--- src/rtl/thread_sched_pkg.sv ---
// Shared constants and helpers for the thread scheduler.
// Holds the thread-ID width function, the statistics counter width and
// the default thread count used by the top and the picker.
package thread_sched_pkg;

  localparam int STAT_W          = 32;
  localparam int DEF_NUM_THREADS = 4;

  // Thread-ID width: at least one bit even for a single-thread build.
  function automatic int tid_w(input int n);
    return (n < 2) ? 1 : $clog2(n);
  endfunction

endpackage

--- src/rtl/rr_next_picker.sv ---
// Combinational circular search for the next eligible thread.
// With i_inclusive=1 the search starts at i_start; otherwise it starts at
// i_start+1 and visits i_start last. o_found=0 when no bit is set.
module rr_next_picker
  import thread_sched_pkg::*;
#(
  parameter int  NUM_THREADS = DEF_NUM_THREADS,
  localparam int TID_W       = tid_w(NUM_THREADS)
) (
  input  logic [NUM_THREADS-1:0] i_eligible,
  input  logic [TID_W-1:0]       i_start,
  input  logic                   i_inclusive,
  output logic [TID_W-1:0]       o_next,
  output logic                   o_found
);

  // Walk offsets from farthest to nearest so the nearest eligible thread wins.
  always_comb begin
    logic [TID_W-1:0] w_idx;
    o_next  = i_start;
    o_found = 1'b0;
    for (int k = NUM_THREADS - 1; k >= 0; k--) begin
      w_idx = TID_W'((int'(i_start) + (i_inclusive ? 0 : 1) + k) % NUM_THREADS);
      if (i_eligible[w_idx]) begin
        o_next  = w_idx;
        o_found = 1'b1;
      end
    end
  end

endmodule

--- src/rtl/thread_scheduler.sv ---
// Round-robin hardware thread scheduler with a per-thread quantum.
// Optional feature: define THREAD_SCHED_STATS_EN to build one 32-bit
// saturating issue counter per thread, read through stat_sel/stat_count.
// Without it stat_count reads 0 and no counters exist.
module thread_scheduler
  import thread_sched_pkg::*;
#(
  parameter int  NUM_THREADS = DEF_NUM_THREADS,
  parameter int  QUANTUM     = 1,
  localparam int TID_W       = tid_w(NUM_THREADS)
) (
  input  logic                   clk,
  input  logic                   rst,
  input  logic                   enable,
  input  logic [NUM_THREADS-1:0] thread_active,
  input  logic [NUM_THREADS-1:0] thread_stall,
  output logic [TID_W-1:0]       thread,
  output logic                   thread_valid,
  output logic                   thread_switch,
  input  logic [TID_W-1:0]       stat_sel,
  output logic [STAT_W-1:0]      stat_count
);

  localparam int             QW    = $clog2(QUANTUM + 1);
  localparam logic [QW-1:0]  QLAST = QW'(QUANTUM - 1);

  logic [TID_W-1:0]       r_thread;
  logic                   r_valid;
  logic                   r_switch;
  logic [QW-1:0]          r_qcnt;

  logic [TID_W-1:0]       w_thread_next;
  logic                   w_valid_next;
  logic                   w_switch_next;
  logic [QW-1:0]          w_qcnt_next;

  logic [NUM_THREADS-1:0] w_eligible;
  logic                   w_hold;
  logic [TID_W-1:0]       w_pick;
  logic                   w_found;

  assign w_eligible = thread_active & ~thread_stall;

  // Keep the slot only while the running thread is still eligible and its
  // quantum has not run out; a stall therefore ends the quantum early.
  assign w_hold = r_valid && w_eligible[r_thread] && (r_qcnt < QLAST);

  // An idle scheduler resumes its search on the thread it stopped at.
  rr_next_picker #(
    .NUM_THREADS (NUM_THREADS)
  ) u_picker (
    .i_eligible  (w_eligible),
    .i_start     (r_thread),
    .i_inclusive (~r_valid),
    .o_next      (w_pick),
    .o_found     (w_found)
  );

  // Next-state selection: hold, rotate, or go idle; disabled edges freeze
  // thread and qcnt and drop valid.
  always_comb begin
    w_thread_next = r_thread;
    w_valid_next  = 1'b0;
    w_switch_next = 1'b0;
    w_qcnt_next   = r_qcnt;
    if (enable) begin
      if (w_hold) begin
        w_valid_next = 1'b1;
        w_qcnt_next  = r_qcnt + 1'b1;
      end else if (w_found) begin
        w_thread_next = w_pick;
        w_valid_next  = 1'b1;
        w_switch_next = (w_pick != r_thread);
        w_qcnt_next   = '0;
      end else begin
        w_qcnt_next = '0;
      end
    end
  end

  // Scheduler state register; reset overrides everything.
  always_ff @(posedge clk) begin
    if (rst) begin
      r_thread <= '0;
      r_valid  <= 1'b0;
      r_switch <= 1'b0;
      r_qcnt   <= '0;
    end else begin
      r_thread <= w_thread_next;
      r_valid  <= w_valid_next;
      r_switch <= w_switch_next;
      r_qcnt   <= w_qcnt_next;
    end
  end

  assign thread        = r_thread;
  assign thread_valid  = r_valid;
  assign thread_switch = r_switch;

`ifdef THREAD_SCHED_STATS_EN
  logic [NUM_THREADS-1:0][STAT_W-1:0] w_cnt;

  generate
    for (genvar gi = 0; gi < NUM_THREADS; gi++) begin : g_cnt
      logic [STAT_W-1:0] r_cnt;

      // Count every cycle this thread is presented as issuing; stick at max.
      always_ff @(posedge clk) begin
        if (rst) begin
          r_cnt <= '0;
        end else if (r_valid && (r_thread == TID_W'(gi)) && (r_cnt != '1)) begin
          r_cnt <= r_cnt + 1'b1;
        end
      end

      assign w_cnt[gi] = r_cnt;
    end
  endgenerate

  assign stat_count = (32'(stat_sel) < NUM_THREADS) ? w_cnt[stat_sel] : '0;
`else
  logic w_unused_stat;
  assign w_unused_stat = ^stat_sel;
  assign stat_count    = '0;
`endif

endmodule

--- config.mk ---
export PLATFORM = ihp-sg13g2
export DESIGN_NAME = thread_scheduler
export DESIGN_NICKNAME = d
export VERILOG_FILES = /design/src/rtl/thread_sched_pkg.sv /design/src/rtl/rr_next_picker.sv /design/src/rtl/thread_scheduler.sv
export SDC_FILE = /design/constraint.sdc
export NUM_CORES = 1
export LEC_CHECK = 0
export ABC_AREA = 1
export BUFFER_PORTS_ARGS = -buffer_cell sg13g2_buf_4
export CORE_AREA = 20 20 83 86
export DETAILED_ROUTE_END_ITERATION = 7
export DIE_AREA = 0 0 103 106
export PLACE_DENSITY = 0.66
export SKIP_LAST_GASP = 1
export SYNTH_ARGS = -nofsm -noshare
export SYNTH_HDL_FRONTEND = slang
export SYNTH_HIERARCHICAL = 1
export SYNTH_SLANG_ARGS = --single-unit
--- constraint.sdc ---
create_clock -name clk -period 3.1 [get_ports clk]
set_input_delay 0.62 -clock clk [delete_from_list [all_inputs] [get_ports clk]]
set_output_delay 0.62 -clock clk [all_outputs]
set_load 0.01 [all_outputs]
==> summary.txt, run 1 <==
Run status
  – Status: completed

Synth
  – Simple-gate share of the synthesized area: 0.345
  – Most frequent cells after synthesis: buf_1, nand2_1, inv_1
  – Post-synthesis sequential area ratio: 0.184
  – Multiplexer share of the synthesized area: 0
  – Yosys top cell by area: buf_1
  – Synth Register Bits: 4
  – Yosys top cell area share: 0.218
  – Compound-cell area share of the yosys netlist: 0.104
  – Most common flop cell mapped by yosys: dfrbpq_1
  – Most common cell in the synthesized netlist: buf_1
  – Yosys cell types: 20
  – Synthesized-area fraction occupied by xor and xnor cells: 0.0410
  – Synthesized instance count: 109
  – Area contributors post-synth: buf_1, dfrbpq_1, nand2_1
  – Avg Cell Area, Syn: approximately 10 µm²
  – Synth warn: 4
  – Synthesized cell area: 1060 µm²
  – Largest family of logic cells by synthesized area: simple AND/OR/NAND/NOR gates

Die
  – Rows: 16
  – Die ar.: 10900 µm²
  – Die height: 106 µm
  – Total core area: 3770 µm²
  – Tap Count: 0
  – Die width: 103 µm
  – Initial Utilization: 0.282
  – IO Count: 49

Timing
  – RSZ-0062 raised after global routing: false
  – Max Clk Rate: between 500 and 600 MHz
  – Setup TNS: 0 ns
  – Max-fanout violation count: 0
  – Slew margin rel.: 0.919
  – Fin. Hold Viols: 0
  – Final setup skew: 0.00389 ns
  – Min Tclk post-route: around 1.7 ns
  – Final setup fails: 0
  – Final period util: 0.539
  – Hold Slack: 0.428 ns
  – Slew at the pin closest to its max-slew limit: a little over 0.2 ns
  – Slew Limit Fails: 0

Power
  – Maximum VDD drop: 3380 µV
  – Switching Fraction: 0.476
  – LEAKAGE: ~0.16 µW
  – Seq pwr share: 0.268
  – Cell Pwr Density: roughly 320 nW/µm²
  – Combinational fraction of design power: 0.653
  – Psw: ~200 µW
  – Clock power share: 0.079
  – Internal power: 216 µW

Clock network
  – CTS root buf: buf_2
  – Cts repair resizes: 0
  – Post-CTS Hold Buffers: 0
  – Max Root-Sink Buffers: 2
  – Num CTS Buffers: 3
  – Setup repair bufs after CTS: 0
  – Later-pin clock latency in the skew report: 0.14 ns
  – Reg clk slew, reported paths: roughly 0.03 ns
  – TritonCTS Sinks: 4
  – H-tree depth: 1
  – TritonCTS clock tree: done

Drt
  – Vias: 523
  – DRC viols: 0
  – Metal3 Routed Length: 1050 µm
  – DRT Pass-1 Iters: 4
  – Drt wl/cell: 19.4 µm
  – WL Metal4: 26 µm
  – Iteration-0 DRC Markers: 38
  – Total length of routed wires: 2480 µm
  – WL Metal2: 1410 µm
  – Vias/cell: 4.09
  – Antenna Violating Nets Remaining: 0

Finish
  – Diodes inserted: 0
  – Total Nets Final: 143
  – Layout area overhead: 21.5%
  – Final Non-Filler Cells: 128
  – FF/Latch Area: 196 µm²
  – Design Area, Final: approximately 1300 µm²
  – Fraction of layout cells with a size suffix above 1: 0.203
  – Filler cells: 275
  – Area of the multi-input gates: 521 µm²

Worst setup path
  – Critical path required time: about 3.1 ns
  – Worst setup path startpoint: thread[0]$_SDFFE_PP0P_
  – RR Endpoint: thread_switch$_SDFF_PP0_
  – Worst setup path end: thread_switch$_SDFF_PP0_
  – WP data arrival: 1.69 ns
  – Reg2reg path depth: 13
  – FF-to-FF setup slack: about 1.4 ns
  – Crit Path Max Fanout: 8
  – Critical path endpoint category: flip-flop
  – Worst Setup Path Type: flip-flop to flip-flop
  – Reg2reg start: thread[0]$_SDFFE_PP0P_
  – Setup crit start kind: flip-flop

Global routing
  – Largest net degree at the start of global routing: 9
  – Initial antenna violation count: 0
  – Aggregate global routing overflow: 0
  – Number of global-route vias before repair: 593
  – Gr usage total: 0.0336
  – First-pass GRT wire length: 3840 µm

Place
  – GPL Wtd Cong: between 0.5 and 0.6
  – PortBufs: 14
  – Post-Place Cells: 125
  – Placed inst area: 1260 µm²
  – Hpwl dp: 2230 µm

Hold path
  – Hold path depth: 2
  – Hold Path Class: flip-flop to flip-flop

Flow run
  – MaxCap Viol Count: 0
-- through the flow --
stage | total power (µW) | utilization | setup WS [ns]
global route | 458 | 0.342 | 1.24
CTS | 413 | 0.342 | 1.42
floorplan | 330 | - | 1.56
detailed placement | 379 | 0.335 | 1.31
global placement | 364 | 0.335 | 1.39
finish | 413 | 0.342 | 1.43
-- cell usage in the layout (no fill, tap or decap) --
master | Yosys | final
o21ai_1 | 5 | 5
nor2_2 | 1 | 1
tielo | 1 | 32
nand2_1 | 19 | 19
dfrbpq_1 | 4 | 4
nor2b_1 | 4 | 4
nand3_1 | 5 | 5
nor3_2 | 2 | 2
inv_1 | 12 | 12
and2_1 | 1 | 1
xnor2_1 | 3 | 3
nor2_1 | 8 | 8
buf_4 | 0 | 14
nand2b_2 | 1 | 1
nand2_2 | 2 | 2
buf_2 | 0 | 3
buf_1 | 32 | 1
a21oi_1 | 4 | 4
tiehi | 1 | 4
inv_4 | 1 | 1
a21oi_2 | 2 | 2
-- cells by family (layout without fill, tap and decap cells) --
| group | after synthesis | in the layout |
|---|---|---|
| flops | 4 | 4 |
| xor+xnor | 3 | 3 |
| other cells | 2 | 36 |
| buf+inv | 46 | 31 |
| simple gates | 43 | 43 |
| compound gates | 11 | 11 |
-- flip-flops by register name, summed over array words and instances, names as in the netlist --
register,count
thread,2
thread_switch,1
thread_valid,1
-- critical path, cell delays in order (launching register included) --
cell and delay [ns]:
dfrbpq_1 0.28, xnor2_1 0.23, buf_1 0.20, nand2_1 0.08, o21ai_1 0.09, inv_1 0.09
nor2_2 0.07, nor2_1 0.06, nand2_1 0.05, nand2_1 0.06, nand2_1 0.04, nand2_1 0.09
xnor2_1 0.12, a21oi_2 0.08
-- how the worst min path moves through the flow --
stage / start / endpoint
2_1_floorplan: thread[1]$_SDFFE_PP0P_ / thread[1]$_SDFFE_PP0P_
3_3_place_gp: thread[1]$_SDFFE_PP0P_ / thread[1]$_SDFFE_PP0P_
3_5_place_dp: thread[1]$_SDFFE_PP0P_ / thread[1]$_SDFFE_PP0P_
4_1_cts: thread[1]$_SDFFE_PP0P_ / thread[1]$_SDFFE_PP0P_
5_1_grt: thread[0]$_SDFFE_PP0P_ / thread[0]$_SDFFE_PP0P_
6_report: thread[1]$_SDFFE_PP0P_ / thread[1]$_SDFFE_PP0P_
-- layout make-up --
type	count	share of cell area
clock buffer	3	0.0211
inverter	13	0.0590
multi-input combinational	57	0.403
sequential	4	0.152
tie	36	0.202
timing repair buffer	15	0.163
-- metal layers --
metal | vias up | part of all wire | global-route usage
Metal1 | 304 | - | -
Metal2 | 212 | 0.57 | 0.0910
Metal3 | 7 | 0.42 | 0.0497
Metal5 | - | 0 | 0
Metal4 | 0 | 0.010 | 0
-- power groups by stage --
stage               combinational, µW  sequential [µW]  clock [µW]
finish                            270              111        32.6
global route                      309              113        36.0
CTS                               269              111        32.5
detailed placement                268              111           0
global placement                  254              110           0
floorplan                         221              109           0
(Power assumes the default switching activity.)
==> run 2: changes to the inputs <==
- PLACE_DENSITY: 0.66 -> 0.68
- clock period: 3.1 -> 1.4 ns (I/O delays scaled with it)
==> run 2 against run 1 <==
  * Critical path depth decreased by 2
  * Total power increased to 2.5 times the previous value
  * Critical endpoint unchanged
  * Global-route usage decreased by 0.12 points
  * Largest power group unchanged
  * Worst hold slack got worse by 0.14 ns
  * Register-to-register slack got worse by 1.4 ns
==> summary.txt, run 2 (synthesized netlist as in run 1, its figures left out) <==
Worst setup path
  – Reg2reg path depth: 11
  – Crit Path Max Fanout: 8
  – Setup crit start kind: flip-flop
  – Most used cell, CP: o21ai_1
  – Critical path required time: 1.42 ns
  – CP max stage delay: 0.19 ns
  – Slowest cell on the critical path: dfrbpq_2
  – Cell Chain, Critical Path: inv_2, xnor2_1, buf_8, o21ai_1, nand2_1, o21ai_1, and2_1, o21ai_1, a21oi_2, xnor2_1, a21oi_2
  – Worst setup path startpoint: thread_valid$_SDFF_PP0_
  – Worst Setup Path Type: flip-flop to flip-flop
  – RR Endpoint: thread_switch$_SDFF_PP0_
  – Critical path endpoint category: flip-flop
  – Reg2reg start: thread_valid$_SDFF_PP0_
  – WP data arrival: 1.41 ns
  – Worst setup path end: thread_switch$_SDFF_PP0_
  – FF-to-FF setup slack: 0.004 ns

Power
  – Cell Pwr Density: about 740 nW/µm²
  – Maximum VDD drop: 3190 µV
  – LEAKAGE: 0.154 µW

Run status
  – Status: completed

Clock network
  – Reg clk slew, reported paths: 0.03 ns
  – TritonCTS clock tree: done
  – Max Root-Sink Buffers: 2
  – TritonCTS Sinks: 4
  – Num CTS Buffers: 3
  – CTS root buf: buf_2
  – Later-pin clock latency in the skew report: 0.14 ns
  – H-tree depth: 1

Timing
  – Final setup skew: 0.00201 ns
  – Slew Limit Fails: 0
  – Final period util: 0.997
  – Max Clk Rate: ~720 MHz
  – Fin. Hold Viols: 0
  – RSZ-0062 raised after global routing: true
  – Min Tclk post-route: 1.40 ns
  – Max-fanout violation count: 0
  – Final setup fails: 0
  – Slew margin rel.: 0.926
  – Slew at the pin closest to its max-slew limit: 0.185 ns
  – Setup TNS: 0 ns
  – Final worst slack: 0.00405 ns

Finish
  – Layout area overhead: 32.1%
  – Fraction of layout cells with a size suffix above 1: 0.311
  – Most common cell after layout, fill and taps aside: tielo
  – Largest register FFs: 2
  – Final Util: 0.372
  – Total Nets Final: 150
  – Diodes inserted: 0
  – Most frequent cells in the layout: tielo, nand2_1, buf_4

Drt
  – Antenna Violating Nets Remaining: 0
  – Iteration-0 DRC Markers: 13
  – WL Metal2: 1420 µm
  – WL Metal4: 68 µm
  – DRC viols: 0
  – Vias: 566
  – Total length of routed wires: about 2600 µm
  – DRT Pass-1 Iters: 4
  – Vias/cell: ~4.2
  – Metal3 Routed Length: 1060 µm
  – Drt wl/cell: 18.9 µm

Global routing
  – Initial antenna violation count: 0
  – Gr usage total: 0.0325
  – Number of global-route vias before repair: 589
  – First-pass GRT wire length: 3790 µm
  – Largest net degree at the start of global routing: 9
  – Aggregate global routing overflow: 0

Die
  – Initial Utilization: 0.282
  – Die ar.: 10900 µm²
  – Tap Count: 0
  – IO Count: between 40 and 50
  – Die width: 103 µm
  – Die height: 106 µm
  – Total core area: 3770 µm²
  – Rows: 16

Place
  – GPL Wtd Cong: 0.521
  – PortBufs: 14
  – Hpwl dp: 2230 µm
  – Dpl ws: -0.0492 ns

Hold path
  – Hold Path Class: primary input to flip-flop
  – Hold path depth: 2

Flow run
  – MaxCap Viol Count: 0
-- run 2: cell count changes in the layout (fill, tap and decap cells not counted), moves of 3 or more --
cell / previous run / this run
nand2_1: 19 / 15
nand2_2: 2 / 6
buf_1: 1 / 5
inv_2: 0 / 3
inv_1: 12 / 9
-- run 2: worst min path at each step --
stage	start	end	slack (ns)
after floorplan	rst	thread[0]$_SDFFE_PP0P_	0.34
after global placement	thread[1]$_SDFFE_PP0P_	thread[1]$_SDFFE_PP0P_	0.38
after detailed placement	thread[1]$_SDFFE_PP0P_	thread[1]$_SDFFE_PP0P_	0.39
after CTS	rst	thread[0]$_SDFFE_PP0P_	0.29
after global routing	rst	thread[0]$_SDFFE_PP0P_	0.28
final	rst	thread[0]$_SDFFE_PP0P_	0.28
-- run 2: what timing repair did --
action	CTS	global route
pin swaps	6	8
gates resized for setup	4	10
hold endpoints to repair	0	0
endpoints found under the setup margin	2	4
setup buffers	2	1
hold buffers	0	0
-- run 2: final cells by class --
type,instances,area (µm²)
Multi-Input combinational cell,57,553
Timing Repair Buffer,22,281
Tie cell,36,261
Sequential cell,4,200
Fill cell,259,2370
Inverter,13,81.6
Clock buffer,3,27.2
-- run 2: metal layers --
metal   GRT usage  vias up  share of wire
Metal5          0        -              0
Metal1          -      318              -
Metal3     0.0464        8           0.42
Metal2     0.0901      240           0.56
Metal4          0        0          0.027
-- run 2: report_power, final --
group / internal (µW) / switching, µW / total, µW
registers: 211 / 22.3 / 233
logic: 305 / 429 / 734
clock network: 41.8 / 29.5 / 71.4
-- run 2: metrics by stage --
| step | area (µm²) | std cells | hold slack (ns) | total power [µW] |
|---|---|---|---|---|
| floorplan | 1310 | 143 | 0.336 | 730 |
| global placement | 1310 | 129 | 0.375 | 856 |
| detailed placement | 1310 | 129 | 0.387 | 880 |
| CTS | 1370 | 134 | 0.286 | 977 |
| global route | 1400 | 135 | 0.281 | 1130 |
| finish | 1400 | 135 | 0.285 | 1040 |
-- run 2: worst max-delay path: cells and delay by family (launching register included) --
kind | cells | cell delay (ns)
flip-flops | 1 | 0.19
buffers and inverters | 2 | 0.15
AND/OR/NAND/NOR | 2 | 0.23
XOR/XNOR | 2 | 0.25
AO/OA/AOI/OAI | 5 | 0.45
==> run 3: changes to the inputs <==
- PLACE_DENSITY: 0.68 -> 0.66
- clock period: 1.4 -> 1.8 ns (I/O delays scaled with it)
==> run 3 against run 2 <==
  * First-iteration DRC count is 85% higher
  * Register-to-register slack better by 0.20 ns
  * Cell count is 5.2% lower
  * Worst hold slack better by 0.081 ns
  * Sequential power is 18% lower
==> summary.txt, run 3 (synthesized netlist as in run 1, its figures left out) <==
Power
  – Combinational fraction of design power: 0.654
  – Clock power share: 0.076
  – Seq pwr share: 0.269
  – Internal power: 375 µW
  – LEAKAGE: 0.159 µW
  – Maximum VDD drop: 4060 µV
  – Switching Fraction: 0.468
  – Psw: 329 µW
  – Cell Pwr Density: 544 nW/µm²

Die
  – IO Count: approximately 50
  – Total core area: 3770 µm²
  – Die height: around 110 µm
  – Die ar.: 10900 µm²
  – Initial Utilization: 0.282
  – Tap Count: 0
  – Die width: 103 µm
  – Rows: 16

Worst setup path
  – Reg2reg path depth: 13
  – WP data arrival: 1.61 ns
  – CP max stage delay: ~0.29 ns
  – Setup crit start kind: flip-flop
  – Critical path's top delay family: simple AND/OR/NAND/NOR gates
  – Cell Chain, Critical Path: xnor2_1, buf_2, nand2_1, o21ai_1, nand2_1, nand3_1, nand2_1, nand2_1, nand2_1, nand2_1, nand2_1, xnor2_1, a21oi_2
  – RR Endpoint: thread_switch$_SDFF_PP0_
  – Most used cell, CP: nand2_1
  – Slowest cell on the critical path: dfrbpq_1
  – Reg2reg start: thread[0]$_SDFFE_PP0P_
  – WP buf/inv: 1
  – FF-to-FF setup slack: 0.20 ns
  – Crit Path Max Fanout: 8
  – Critical path endpoint category: flip-flop
  – Critical path required time: about 1.8 ns
  – Worst Setup Path Type: flip-flop to flip-flop

Finish
  – Largest register FFs: 2
  – Layout area overhead: 21.7%
  – Most common cell after layout, fill and taps aside: tielo
  – Fraction of layout cells with a size suffix above 1: 0.211
  – Total Nets Final: approximately 140
  – Final Util: 0.343
  – Diodes inserted: 0
  – Most frequent cells in the layout: tielo, nand2_1, buf_4
  – Design Area, Final: 1290 µm²

Drt
  – Vias: approximately 500
  – Total length of routed wires: 2420 µm
  – Drt wl/cell: 18.9 µm
  – Max layer used: Metal4
  – Vias/cell: 3.97
  – Antenna Violating Nets Remaining: 0
  – WL Metal2: about 1400 µm
  – Metal3 Routed Length: 1050 µm
  – DRC viols: 0
  – WL Metal4: 15 µm
  – Iteration-0 DRC Markers: 24
  – DRT Pass-1 Iters: 4

Clock network
  – Post-CTS Hold Buffers: 0
  – H-tree depth: 1
  – Max Root-Sink Buffers: 2
  – Setup repair bufs after CTS: 0
  – CTS root buf: buf_2
  – Later-pin clock latency in the skew report: 0.13 ns
  – TritonCTS clock tree: done
  – Num CTS Buffers: 3
  – Reg clk slew, reported paths: 0.03 ns
  – TritonCTS Sinks: 4
  – Cts repair resizes: 0

Timing
  – Max-fanout violation count: 0
  – RSZ-0062 raised after global routing: false
  – Max Clk Rate: ~630 MHz
  – Final setup fails: 0
  – Final period util: 0.888
  – Final setup skew: about 0.0005 ns
  – Min Tclk post-route: 1.60 ns
  – Slew at the pin closest to its max-slew limit: between 0.15 and 0.2 ns
  – Slew margin rel.: 0.925
  – Fin. Hold Viols: 0
  – Setup TNS: 0 ns
  – Slew Limit Fails: 0
  – Hold Slack: 0.366 ns

Hold path
  – Hold Path Class: primary input to flip-flop
  – Hold Path End: thread[0]$_SDFFE_PP0P_
  – Hold path depth: 2
  – Hold Path Origin: rst

Place
  – Hpwl dp: 2160 µm
  – PortBufs: 14
  – GPL Wtd Cong: 0.549
  – Placed inst area: about 1300 µm²

Global routing
  – Initial antenna violation count: 0
  – Gr usage total: 0.0326
  – Number of global-route vias before repair: 581
  – Largest net degree at the start of global routing: 9
  – Aggregate global routing overflow: 0
  – First-pass GRT wire length: 3690 µm

Run status
  – Status: completed

Flow run
  – MaxCap Viol Count: 0
## run 3: cell types whose count changed in the layout (fill, tap and decap cells not counted), sizes merged
cell  change
buf       -7
## run 3: cell type report
cell class | instances | area [µm²]
fill | 264 | 2480
multi-input combinational | 57 | 521
tie | 36 | 261
timing repair buffer | 15 | 212
sequential | 4 | 196
inverter | 13 | 76.2
clock buffer | 3 | 27.2
## run 3: how the worst max path moves through the flow
stage	from	end	slack, ns	cells past startpoint
floorplan	thread[0]$_SDFFE_PP0P_	thread_switch$_SDFF_PP0_	0.49	11
detailed placement	thread[0]$_SDFFE_PP0P_	thread_switch$_SDFF_PP0_	0.16	13
finish	thread[0]$_SDFFE_PP0P_	thread_switch$_SDFF_PP0_	0.20	13
global route	thread[0]$_SDFFE_PP0P_	thread_switch$_SDFF_PP0_	0.01	13
global placement	thread[0]$_SDFFE_PP0P_	thread_switch$_SDFF_PP0_	0.24	11
CTS	thread[0]$_SDFFE_PP0P_	thread_switch$_SDFF_PP0_	0.15	13
## run 3: power by group through the flow
stage	registers, µW	logic [µW]	clock network, µW
after global routing	194	524	61.4
after CTS	191	457	55.3
after global placement	190	438	0
after detailed placement	192	454	0
final	190	461	53.8
after floorplan	188	380	0
## run 3: through the flow
step | std cells | power (µW) | setup slack [ns]
global placement | 125 | 628 | 0.236
detailed placement | 125 | 646 | 0.164
floorplan | 143 | 568 | 0.487
finish | 128 | 704 | 0.202
CTS | 128 | 703 | 0.145
global route | 128 | 780 | 0.0126
## run 3: layer usage
metal	up-vias	GRT usage
Metal4	0	0
Metal3	8	0.0494
Metal2	197	0.0864
Metal5	-	0
Metal1	303	-
## run 3: worst reg2reg max path: cells and delay by family (launching register included)
family	cells	stage delay [ns]
buf+inv	1	0.18
simple gates	8	0.53
flops	1	0.29
compound gates	2	0.16
xor+xnor	2	0.35
